[config.mk]
export PLATFORM = asap7
export DESIGN_NAME = text_console_buffer
export DESIGN_NICKNAME = d
export VERILOG_FILES = /design/src/rtl/text_console_buffer.sv
export SDC_FILE = /design/constraint.sdc
export NUM_CORES = 2
export LEC_CHECK = 0
export ABC_AREA = 1
export BUFFER_PORTS_ARGS = -buffer_cell BUFx3_ASAP7_75t_R
export CAP_MARGIN = 20
export CORE_ASPECT_RATIO = 2
export CORE_MARGIN = 1
export CORE_UTILIZATION = 30
export CORNER = BC
export DETAILED_ROUTE_END_ITERATION = 6
export SYNTH_ARGS = -nofsm -noshare
export SYNTH_HDL_FRONTEND = slang
export SYNTH_SLANG_ARGS = --single-unit
[constraint.sdc]
# times in ps, capacitances in fF
create_clock -name clk -period 590 [get_ports clk]
set_input_delay 59 -clock clk [delete_from_list [all_inputs] [get_ports clk]]
set_output_delay 59 -clock clk [all_outputs]
set_load 5 [all_outputs]
[src/rtl/text_console_buffer.sv]
// Character-cell store for the VGA text console: a cursor-driven writer with
// backspace/newline handling, scroll or wrap at end of screen, and two registered read ports.
module text_console_buffer #(
  parameter int         COLS      = 12,
  parameter int         ROWS      = 9,
  parameter int         SCROLL_EN = 1,
  parameter logic [7:0] BLANK     = 8'h20,
  parameter int         IDX_W     = $clog2(COLS*ROWS)
) (
  input  logic                      clk,
  input  logic                      reset,
  input  logic                      in_valid,
  input  logic [7:0]                in_char,
  output logic                      in_ready,
  input  logic                      clear,
  output logic                      busy,
  input  logic [IDX_W-1:0]          disp_addr,
  output logic [7:0]                disp_char,
  input  logic [IDX_W-1:0]          rd_addr,
  output logic [7:0]                rd_char,
  output logic [IDX_W-1:0]          cursor_idx,
  output logic [$clog2(ROWS)-1:0]   cursor_row,
  output logic [$clog2(COLS)-1:0]   cursor_col,
  output logic                      wr_strobe,
  output logic [IDX_W-1:0]          wr_idx,
  output logic [7:0]                wr_char
);

  localparam int N  = COLS * ROWS;
  localparam int RW = $clog2(ROWS);
  localparam int CW = $clog2(COLS);

  localparam logic [IDX_W-1:0] LAST_I    = IDX_W'(N - 1);
  localparam logic [IDX_W-1:0] BODY_I    = IDX_W'(N - COLS);
  localparam logic [IDX_W-1:0] COLS_I    = IDX_W'(COLS);
  localparam logic [IDX_W-1:0] LASTROW_I = IDX_W'((ROWS - 1) * COLS);
  localparam logic [IDX_W-1:0] ONE_I     = IDX_W'(1);
  localparam logic [CW-1:0]    LAST_C    = CW'(COLS - 1);
  localparam logic [CW-1:0]    ONE_C     = CW'(1);
  localparam logic [RW-1:0]    LAST_R    = RW'(ROWS - 1);
  localparam logic [RW-1:0]    ONE_R     = RW'(1);

  typedef enum logic [1:0] {ST_CLEAR, ST_IDLE, ST_SCROLL} state_t;

  state_t            state_q, state_d;
  logic [IDX_W-1:0]  cnt_q, cnt_d;
  logic [IDX_W-1:0]  cur_idx_q, cur_idx_d;
  logic [RW-1:0]     cur_row_q, cur_row_d;
  logic [CW-1:0]     cur_col_q, cur_col_d;
  logic              wr_strobe_q, wr_strobe_d;
  logic [IDX_W-1:0]  wr_idx_q, wr_idx_d;
  logic [7:0]        wr_char_q, wr_char_d;
  logic [7:0]        disp_char_q, rd_char_q;

  logic [7:0]        mem_q [N];
  logic              mem_we;
  logic [IDX_W-1:0]  mem_waddr;
  logic [7:0]        mem_wdata;
  logic [IDX_W-1:0]  scroll_src;
  logic              eos;
  logic              is_print, is_bs, is_nl;

  assign busy       = (state_q != ST_IDLE);
  assign in_ready   = !busy && !clear;
  assign disp_char  = disp_char_q;
  assign rd_char    = rd_char_q;
  assign cursor_idx = cur_idx_q;
  assign cursor_row = cur_row_q;
  assign cursor_col = cur_col_q;
  assign wr_strobe  = wr_strobe_q;
  assign wr_idx     = wr_idx_q;
  assign wr_char    = wr_char_q;

  assign is_print   = (in_char >= 8'h20) && (in_char <= 8'h7E);
  assign is_bs      = (in_char == 8'h08);
  assign is_nl      = (in_char == 8'h0A) || (in_char == 8'h0D);
  // Source stays in range even on the blank-fill tail of a scroll.
  assign scroll_src = (cnt_q < BODY_I) ? (cnt_q + COLS_I) : '0;

  always_comb begin
    state_d     = state_q;
    cnt_d       = cnt_q;
    cur_idx_d   = cur_idx_q;
    cur_row_d   = cur_row_q;
    cur_col_d   = cur_col_q;
    wr_strobe_d = 1'b0;
    wr_idx_d    = wr_idx_q;
    wr_char_d   = wr_char_q;
    mem_we      = 1'b0;
    mem_waddr   = cnt_q;
    mem_wdata   = BLANK;
    eos         = 1'b0;

    if (clear) begin
      state_d = ST_CLEAR;
      cnt_d   = '0;
    end else begin
      case (state_q)
        ST_CLEAR: begin
          mem_we = 1'b1;
          if (cnt_q == LAST_I) begin
            state_d   = ST_IDLE;
            cnt_d     = '0;
            cur_idx_d = '0;
            cur_row_d = '0;
            cur_col_d = '0;
          end else begin
            cnt_d = cnt_q + ONE_I;
          end
        end
        ST_SCROLL: begin
          mem_we    = 1'b1;
          mem_wdata = (cnt_q < BODY_I) ? mem_q[scroll_src] : BLANK;
          if (cnt_q == LAST_I) begin
            state_d   = ST_IDLE;
            cnt_d     = '0;
            cur_idx_d = LASTROW_I;
            cur_row_d = LAST_R;
            cur_col_d = '0;
          end else begin
            cnt_d = cnt_q + ONE_I;
          end
        end
        ST_IDLE: begin
          if (in_valid) begin
            if (is_print) begin
              mem_we      = 1'b1;
              mem_waddr   = cur_idx_q;
              mem_wdata   = in_char;
              wr_strobe_d = 1'b1;
              wr_idx_d    = cur_idx_q;
              wr_char_d   = in_char;
              if (cur_idx_q == LAST_I) begin
                eos = 1'b1;
              end else if (cur_col_q == LAST_C) begin
                cur_col_d = '0;
                cur_row_d = cur_row_q + ONE_R;
                cur_idx_d = cur_idx_q + ONE_I;
              end else begin
                cur_col_d = cur_col_q + ONE_C;
                cur_idx_d = cur_idx_q + ONE_I;
              end
            end else if (is_bs) begin
              if (cur_idx_q != '0) begin
                mem_we    = 1'b1;
                mem_waddr = cur_idx_q - ONE_I;
                cur_idx_d = cur_idx_q - ONE_I;
                if (cur_col_q == '0) begin
                  cur_col_d = LAST_C;
                  cur_row_d = cur_row_q - ONE_R;
                end else begin
                  cur_col_d = cur_col_q - ONE_C;
                end
              end
            end else if (is_nl) begin
              if (cur_row_q == LAST_R) begin
                eos = 1'b1;
              end else begin
                cur_row_d = cur_row_q + ONE_R;
                cur_col_d = '0;
                cur_idx_d = cur_idx_q + (COLS_I - IDX_W'(cur_col_q));
              end
            end
          end
        end
        default: begin
          state_d = ST_CLEAR;
          cnt_d   = '0;
        end
      endcase
    end

    // Scroll parks the cursor on the last row when it finishes; wrap jumps home now.
    if (eos) begin
      if (SCROLL_EN != 0) begin
        state_d = ST_SCROLL;
        cnt_d   = '0;
      end else begin
        cur_idx_d = '0;
        cur_row_d = '0;
        cur_col_d = '0;
      end
    end
  end

  always_ff @(posedge clk or negedge reset) begin
    if (!reset) begin
      state_q     <= ST_CLEAR;
      cnt_q       <= '0;
      cur_idx_q   <= '0;
      cur_row_q   <= '0;
      cur_col_q   <= '0;
      wr_strobe_q <= 1'b0;
      wr_idx_q    <= '0;
      wr_char_q   <= '0;
      disp_char_q <= '0;
      rd_char_q   <= '0;
    end else begin
      state_q     <= state_d;
      cnt_q       <= cnt_d;
      cur_idx_q   <= cur_idx_d;
      cur_row_q   <= cur_row_d;
      cur_col_q   <= cur_col_d;
      wr_strobe_q <= wr_strobe_d;
      wr_idx_q    <= wr_idx_d;
      wr_char_q   <= wr_char_d;
      disp_char_q <= (disp_addr <= LAST_I) ? mem_q[disp_addr] : BLANK;
      rd_char_q   <= (rd_addr <= LAST_I) ? mem_q[rd_addr] : BLANK;
    end
  end

  // Cell array carries no reset; a CLEAR pass always follows reset release.
  always_ff @(posedge clk) begin
    if (mem_we) begin
      mem_q[mem_waddr] <= mem_wdata;
    end
  end

endmodule

Word-level counts from Yosys, hierarchy flattened
Memories as Yosys holds them, arrays and structs flattened.
Index checks and enable logic that the tools add are counted.

word-level totals
  output and inout bits = 49
  memories = 1
  bits in registers = 56
  memory bits (writable) = 864
  logic and storage cells = 139

memories
  name   depth  bits a word  rd ports  clocked after Yosys merged registers in  write ports  RTL line  RTL
  mem_q  108    8            3         0                                        1            55        logic [7:0] mem_q [N];

operators by class
  reductions and logical operators = 16
  bitwise logic cells = 1
  equality and inequality tests = 22
  $lt $le $gt $ge = 5
  add/subtract/negate cells = 10
  muxes and demuxes = 74

operators by type and width
  kind                   count
  $mux W7                19
  $mux W4                20
  $mux W8                6
  $eq A8 B4 Y1 const B   3
  $pmux W7 S3            1
  $mux W1                19
  $ne A4 B4 Y1 const B   4
  $pmux W8 S2            1
  $add A7 B1 Y7 const B  2
  $eq A7 B7 Y1 const B   2
  $le A7 B7 Y1 const B   2
  $pmux W7 S2            1
  $pmux W4 S3            1
  $reduce_and A11 Y1     1
  $ne A3 B3 Y1 const B   3
  $reduce_and A9 Y1      1
  $add A4 B1 Y4 const B  2
  $eq A4 B4 Y1 const B   2
  $ge A8 B6 Y1 const B   1
  $le A8 B7 Y1 const B   1
  $pmux W4 S2            1
  $reduce_and A8 Y1      1
  $sub A4 B1 Y4 const B  2
  $add A7 B4 Y7 const B  1
  other kinds (24)       31

Depth between registers and ports, before layout
  depth after elaboration = 10
  gate-level depth with buffers = 18
  mapped depth without buffers = 13

Worst setup path before layout
OpenSTA, ideal clock, no wires.

  path kind = register to register
  from = register state_q[1]
  to = memory mem_q[101][7]
  buffers on the path = 3
  arrival time = 314.3 ps
  stages on the path, launching flop included = 14
  setup slack = 260.7 ps
  required time = 575.0 ps
  setup time = 15.0 ps
  cell sequence = DFFASRHQNx1 > INVx2 > NOR2x2 > AND3x1 > BUFx6f > INVx4 > AOI21x1 > NOR2x1 > OAI21x1 > NOR2x2 > BUFx6f > NAND2x2 > BUFx4f > AND2x2

between the ends
  word-level cells in the longest chain between the ends = 6
  elaborated cells between the ends (all ways) = 12
  classes of those cells = eq/ne: 2; mux: 8; reduce/logical: 2

ends and longest elaborated chain
  item                                                     RTL line  RTL
  start: declaration                                       45        state_t state_q, state_d;
  start signal: assignment                                 199       state_q <= state_d;
  $eq A2 B2 Y1 / $logic_not A2 Y1 (equally long branches)  98        case (state_q)
  $reduce_or A2 Y1 (no line)                               -
  $pmux W1 S2                                              98
  $mux W1                                                  94        if (clear) begin
  $mux W1                                                  214       if (mem_we) begin
  $mux W1 (implied by the code)                            215       mem_q[mem_waddr] <= mem_wdata;
  end: declaration                                         55

Several ways; a longest one is shown, not always the timed one.

Worst setup path after layout
  from = register cnt_q[5]
  to = memory mem_q[80][3]

between the ends
  word-level cells in the longest chain between the ends = 6
  elaborated cells between the ends (all ways) = 13
  classes of those cells = add/sub: 1; order compare: 1; mux: 10; memory: 1

ends and longest elaborated chain
  item                                               RTL line  RTL
  start: declaration                                 46        logic [IDX_W-1:0] cnt_q, cnt_d;
  start signal: assignment                           200       cnt_q <= cnt_d;
  $add A7 B4 Y7, or another cell as far along        78        assign scroll_src = (cnt_q < BODY_I) ? (cnt_q + COLS_I) : '0;
  $mux W7, on equally long branches                  78, 143
  $mem_v2 Z108 W8 / $mux W7 (equally long branches)  -
  $mux W8 / $mux W7 (equally long branches)          113, 125
  $pmux W8 S2 / $mux W7 (equally long branches)      98
  $mux W8 / $mux W7 (equally long branches)          94

Several ways; a longest one is shown, not always the timed one.

==> flow_metrics.env <==
export IMPL_synth_seq_cells=920
export IMPL_violations="slew limit"
export IMPL_yosysWarnings=1
export IMPL_path_cells="OAI21x1 -> BUFx6f -> BUFx6f -> OAI22x1 -> NAND2x1 -> OAI21x1 -> AOI21x1 -> AOI21x1 -> NAND2x1 -> NAND2x1 -> AOI21x1 -> AOI21x1 -> BUFx6f -> BUFx3 -> OAI21x1"
export IMPL_first_iter_violations=1639
export IMPL_final_antenna_net_count=0
export IMPL_ys_flop_type="DFFHQNx1"
export IMPL_dieHeight_um=85.0
export IMPL_io_pins=75
export IMPL_cp_data_arrival_time_ps=607
export IMPL_whs_ps=8.07
export IMPL_routed_wl_um=37500
export IMPL_fin_total_pwr_mw=9.17
export IMPL_cp_start_kind="flip-flop"
export IMPL_grt_max_degree=90
export IMPL_n_antenna_cell=0
export IMPL_root_buffer="BUFx16f"
export IMPL_gp_congestion=0.626
export IMPL_drive_above_1_share_pct=20.2
export IMPL_wl_per_cell_um=3.96
export IMPL_core_area_mm2=0.00343
export IMPL_status="finished with violations"
export IMPL_slowest_stage="DFFASRHQNx1"
export IMPL_final_hold_violation_count=0
export IMPL_skew_ps=12.7
export IMPL_die_x_um=43.5
export IMPL_vias=87700
export IMPL_crit_top_cell="AOI21x1"
export IMPL_syn_area_mm2=0.00103
export IMPL_regArea_um2=273
export IMPL_dr_pass1_iters=4
export IMPL_syn_instance_count=8972
export IMPL_clkSlewWorstSetupHoldPaths_ps=23
export IMPL_required_ps=652
export IMPL_power_leakage_nw=695
export IMPL_track_usage_pct=11.6
export IMPL_start_util_pct=30.1
export IMPL_dieArea_mm2=0.00370
export IMPL_slew_violations=40
export IMPL_htreeDepth=2
export IMPL_avgSynthCellArea_um2=0.115
export IMPL_worstSkewPairLatency_ps=81
export IMPL_port_buffers=74
export IMPL_cts_sinks=920
export IMPL_tightest_slew_ps=356
export IMPL_synth_async_sr_flop_share_pct=6.09
export IMPL_fin_crit_sh_pct=92.4
export IMPL_cts_buffers=52
export IMPL_multi_input_area_um2=649
export IMPL_cts_path_max_buffers=3
export IMPL_cts_resized_gates=0
export IMPL_cts_tree="built"
export IMPL_cts_setup_buffers=0
export IMPL_tns_ps=0
export IMPL_max_cap_viol_count=0
export IMPL_row_count=307
export IMPL_setup_viol=0
export IMPL_grt_overflow_total=0
export IMPL_grt_pass1_wl_um=51200
export IMPL_worstSetupPathType="reg2reg"
export IMPL_synth_cell_types=45
export IMPL_fmax_ghz=1.83
export IMPL_final_common_cell="AOI21x1"
export IMPL_num_fill_cells=15800
export IMPL_ys_seq_area_share_pct=26.5
export IMPL_final_cell_mix="1775 x AOI21x1, 1317 x AO21x1, 959 x INVx1"
export IMPL_avgViaCountPerCell=9.26
export IMPL_crit_family="compound AO/OA/AOI/OAI gates"
export IMPL_num_nets_final=8696
export IMPL_syn2layout_area_growth_pct=3.11
export IMPL_hold_class="in2async"
export IMPL_hpwl_um=24500
export IMPL_peakVddDrop_uv=5120
export IMPL_crit_fanout=28
export IMPL_max_stage_delay_ps=73
export IMPL_path_buf_inv=4
export IMPL_powerDensity_mw_per_mm2=8610
export IMPL_end_kind="flip-flop"
export IMPL_drc=0
export IMPL_rsz0062_at_grt="no"
export IMPL_slew_headroom_pct=-11.2
export IMPL_min_period_ps=545
export IMPL_grt_pass1_vias=72500
path summary, 6_finish.rpt:
| kind | from | endpoint | slack (ps) | cells past startpoint |
|---|---|---|---|---|
| max in group asynchronous | reset | cursor_col[1] | 518 | 2 |
| hold reg to reg | mem_q[103][7] | mem_q[103][7] | 42 | 1 |
| setup reg to reg | cnt_q[5] | mem_q[80][3] | 45 | 15 |
| hold / removal | reset | rd_char[7] | 8 | 2 |
| setup / recovery | cnt_q[5] | mem_q[80][3] | 45 | 15 |
| min in group clk | in_char[5] | wr_char[5] | 13 | 4 |
timing repair:
item                       in CTS  in global routing
setup endpoints to repair       0                  0
hold buffers                    3                  0
hold endpoints to repair        9                  0
through the flow:
stage	worst slack [ps]	std cells	utilization [%]	area [um2]
2_1_floorplan	261	9027	-	1040
3_3_place_gp	82.5	9375	30.1	1030
3_5_place_dp	105	9378	30.1	1030
4_1_cts	102	9476	31.0	1060
5_1_grt	53.9	9476	31.0	1060
6_report	45.0	9476	31.0	1060
cell usage after synthesis (all sizes together), types with 3 or more instances:
cell / instances / area, um2
OA21: 889 / 90.7
OR4: 27 / 2.76
NOR3: 3 / 0.481
DFFHQN: 864 / 252
OR3: 3 / 0.262
NAND3: 31 / 5.10
AND4: 20 / 2.04
NAND2: 877 / 78.3
OA211: 38 / 4.43
AO22: 22 / 2.89
OR2: 3 / 0.262
NOR2: 328 / 29.9
OAI21: 368 / 42.9
AO32: 104 / 12.1
AO21: 1317 / 115
AOI211: 33 / 5.77
XOR2: 17 / 2.73
AOI221: 19 / 3.88
AND2: 210 / 23.0
FA: 3 / 0.612
BUF: 842 / 67.8
AO221: 45 / 6.56
INV: 976 / 42.9
DFFASRHQN: 56 / 21.2
AND3: 50 / 4.39
AOI21: 1775 / 207
OAI22: 27 / 3.94
AOI22: 22 / 3.21
flip-flops by register name, indices dropped and copies added (netlist names):
name	count
cnt_q	7
cursor_col	4
cursor_idx	7
cursor_row	4
disp_char	8
mem_q	864
rd_char	8
state_q	2
wr_char	8
wr_idx	7
wr_strobe	1
kinds of logic after synthesis:
family	count (synthesis)	share of synthesized area, %
buf+inv	1818	10.7
xor+xnor	18	0.280
fa+ha+maj	3	0.0593
compound gates	4659	48.3
other cells	1	0.00424
flops	920	26.5
simple gates	1553	14.2
worst reg2reg max path, stage delays in order, from the launching register on:
cell	delay [ps]
DFFASRHQNx1	73
OAI21x1	65
BUFx6f	39
BUFx6f	58
OAI22x1	28
NAND2x1	14
OAI21x1	11
AOI21x1	11
AOI21x1	12
NAND2x1	17
NAND2x1	11
AOI21x1	21
AOI21x1	45
BUFx6f	37
BUFx3	70
OAI21x1	14
metal layers:
metal / wire length, um / share of wire, % / vias to the layer above / GRT usage, %
M6: 45 / 0.12 / 6 / 0
M3: 18400 / 49 / 7774 / 24.2
M4: 5510 / 15 / 679 / 4.00
M2: 12400 / 33 / 49400 / 25.9
M7: 20 / 0.053 / - / 0.0207
M1: - / - / 29800 / -
M5: 1160 / 3.1 / 42 / 2.19
final cells by class:
| type | count | area share (%) |
|---|---|---|
| Timing Repair Buffer | 428 | 4.19 |
| Sequential cell | 920 | 25.7 |
| Clock inverter | 7 | 0.0794 |
| Tie cell | 56 | 0.230 |
| Multi-Input combinational cell | 6233 | 61.0 |
| Inverter | 976 | 4.05 |
| Tap cell | 768 | 2.10 |
| Clock buffer | 88 | 2.73 |
where the power goes:
part	total [mW]	internal, mW	switching, mW
clock	2.41	1.46	0.946
combinational	4.15	1.54	2.61
sequential	2.61	2.51	0.100
total	9.17	5.52	3.65
No activity file was read; power rests on OpenSTA's default activity.
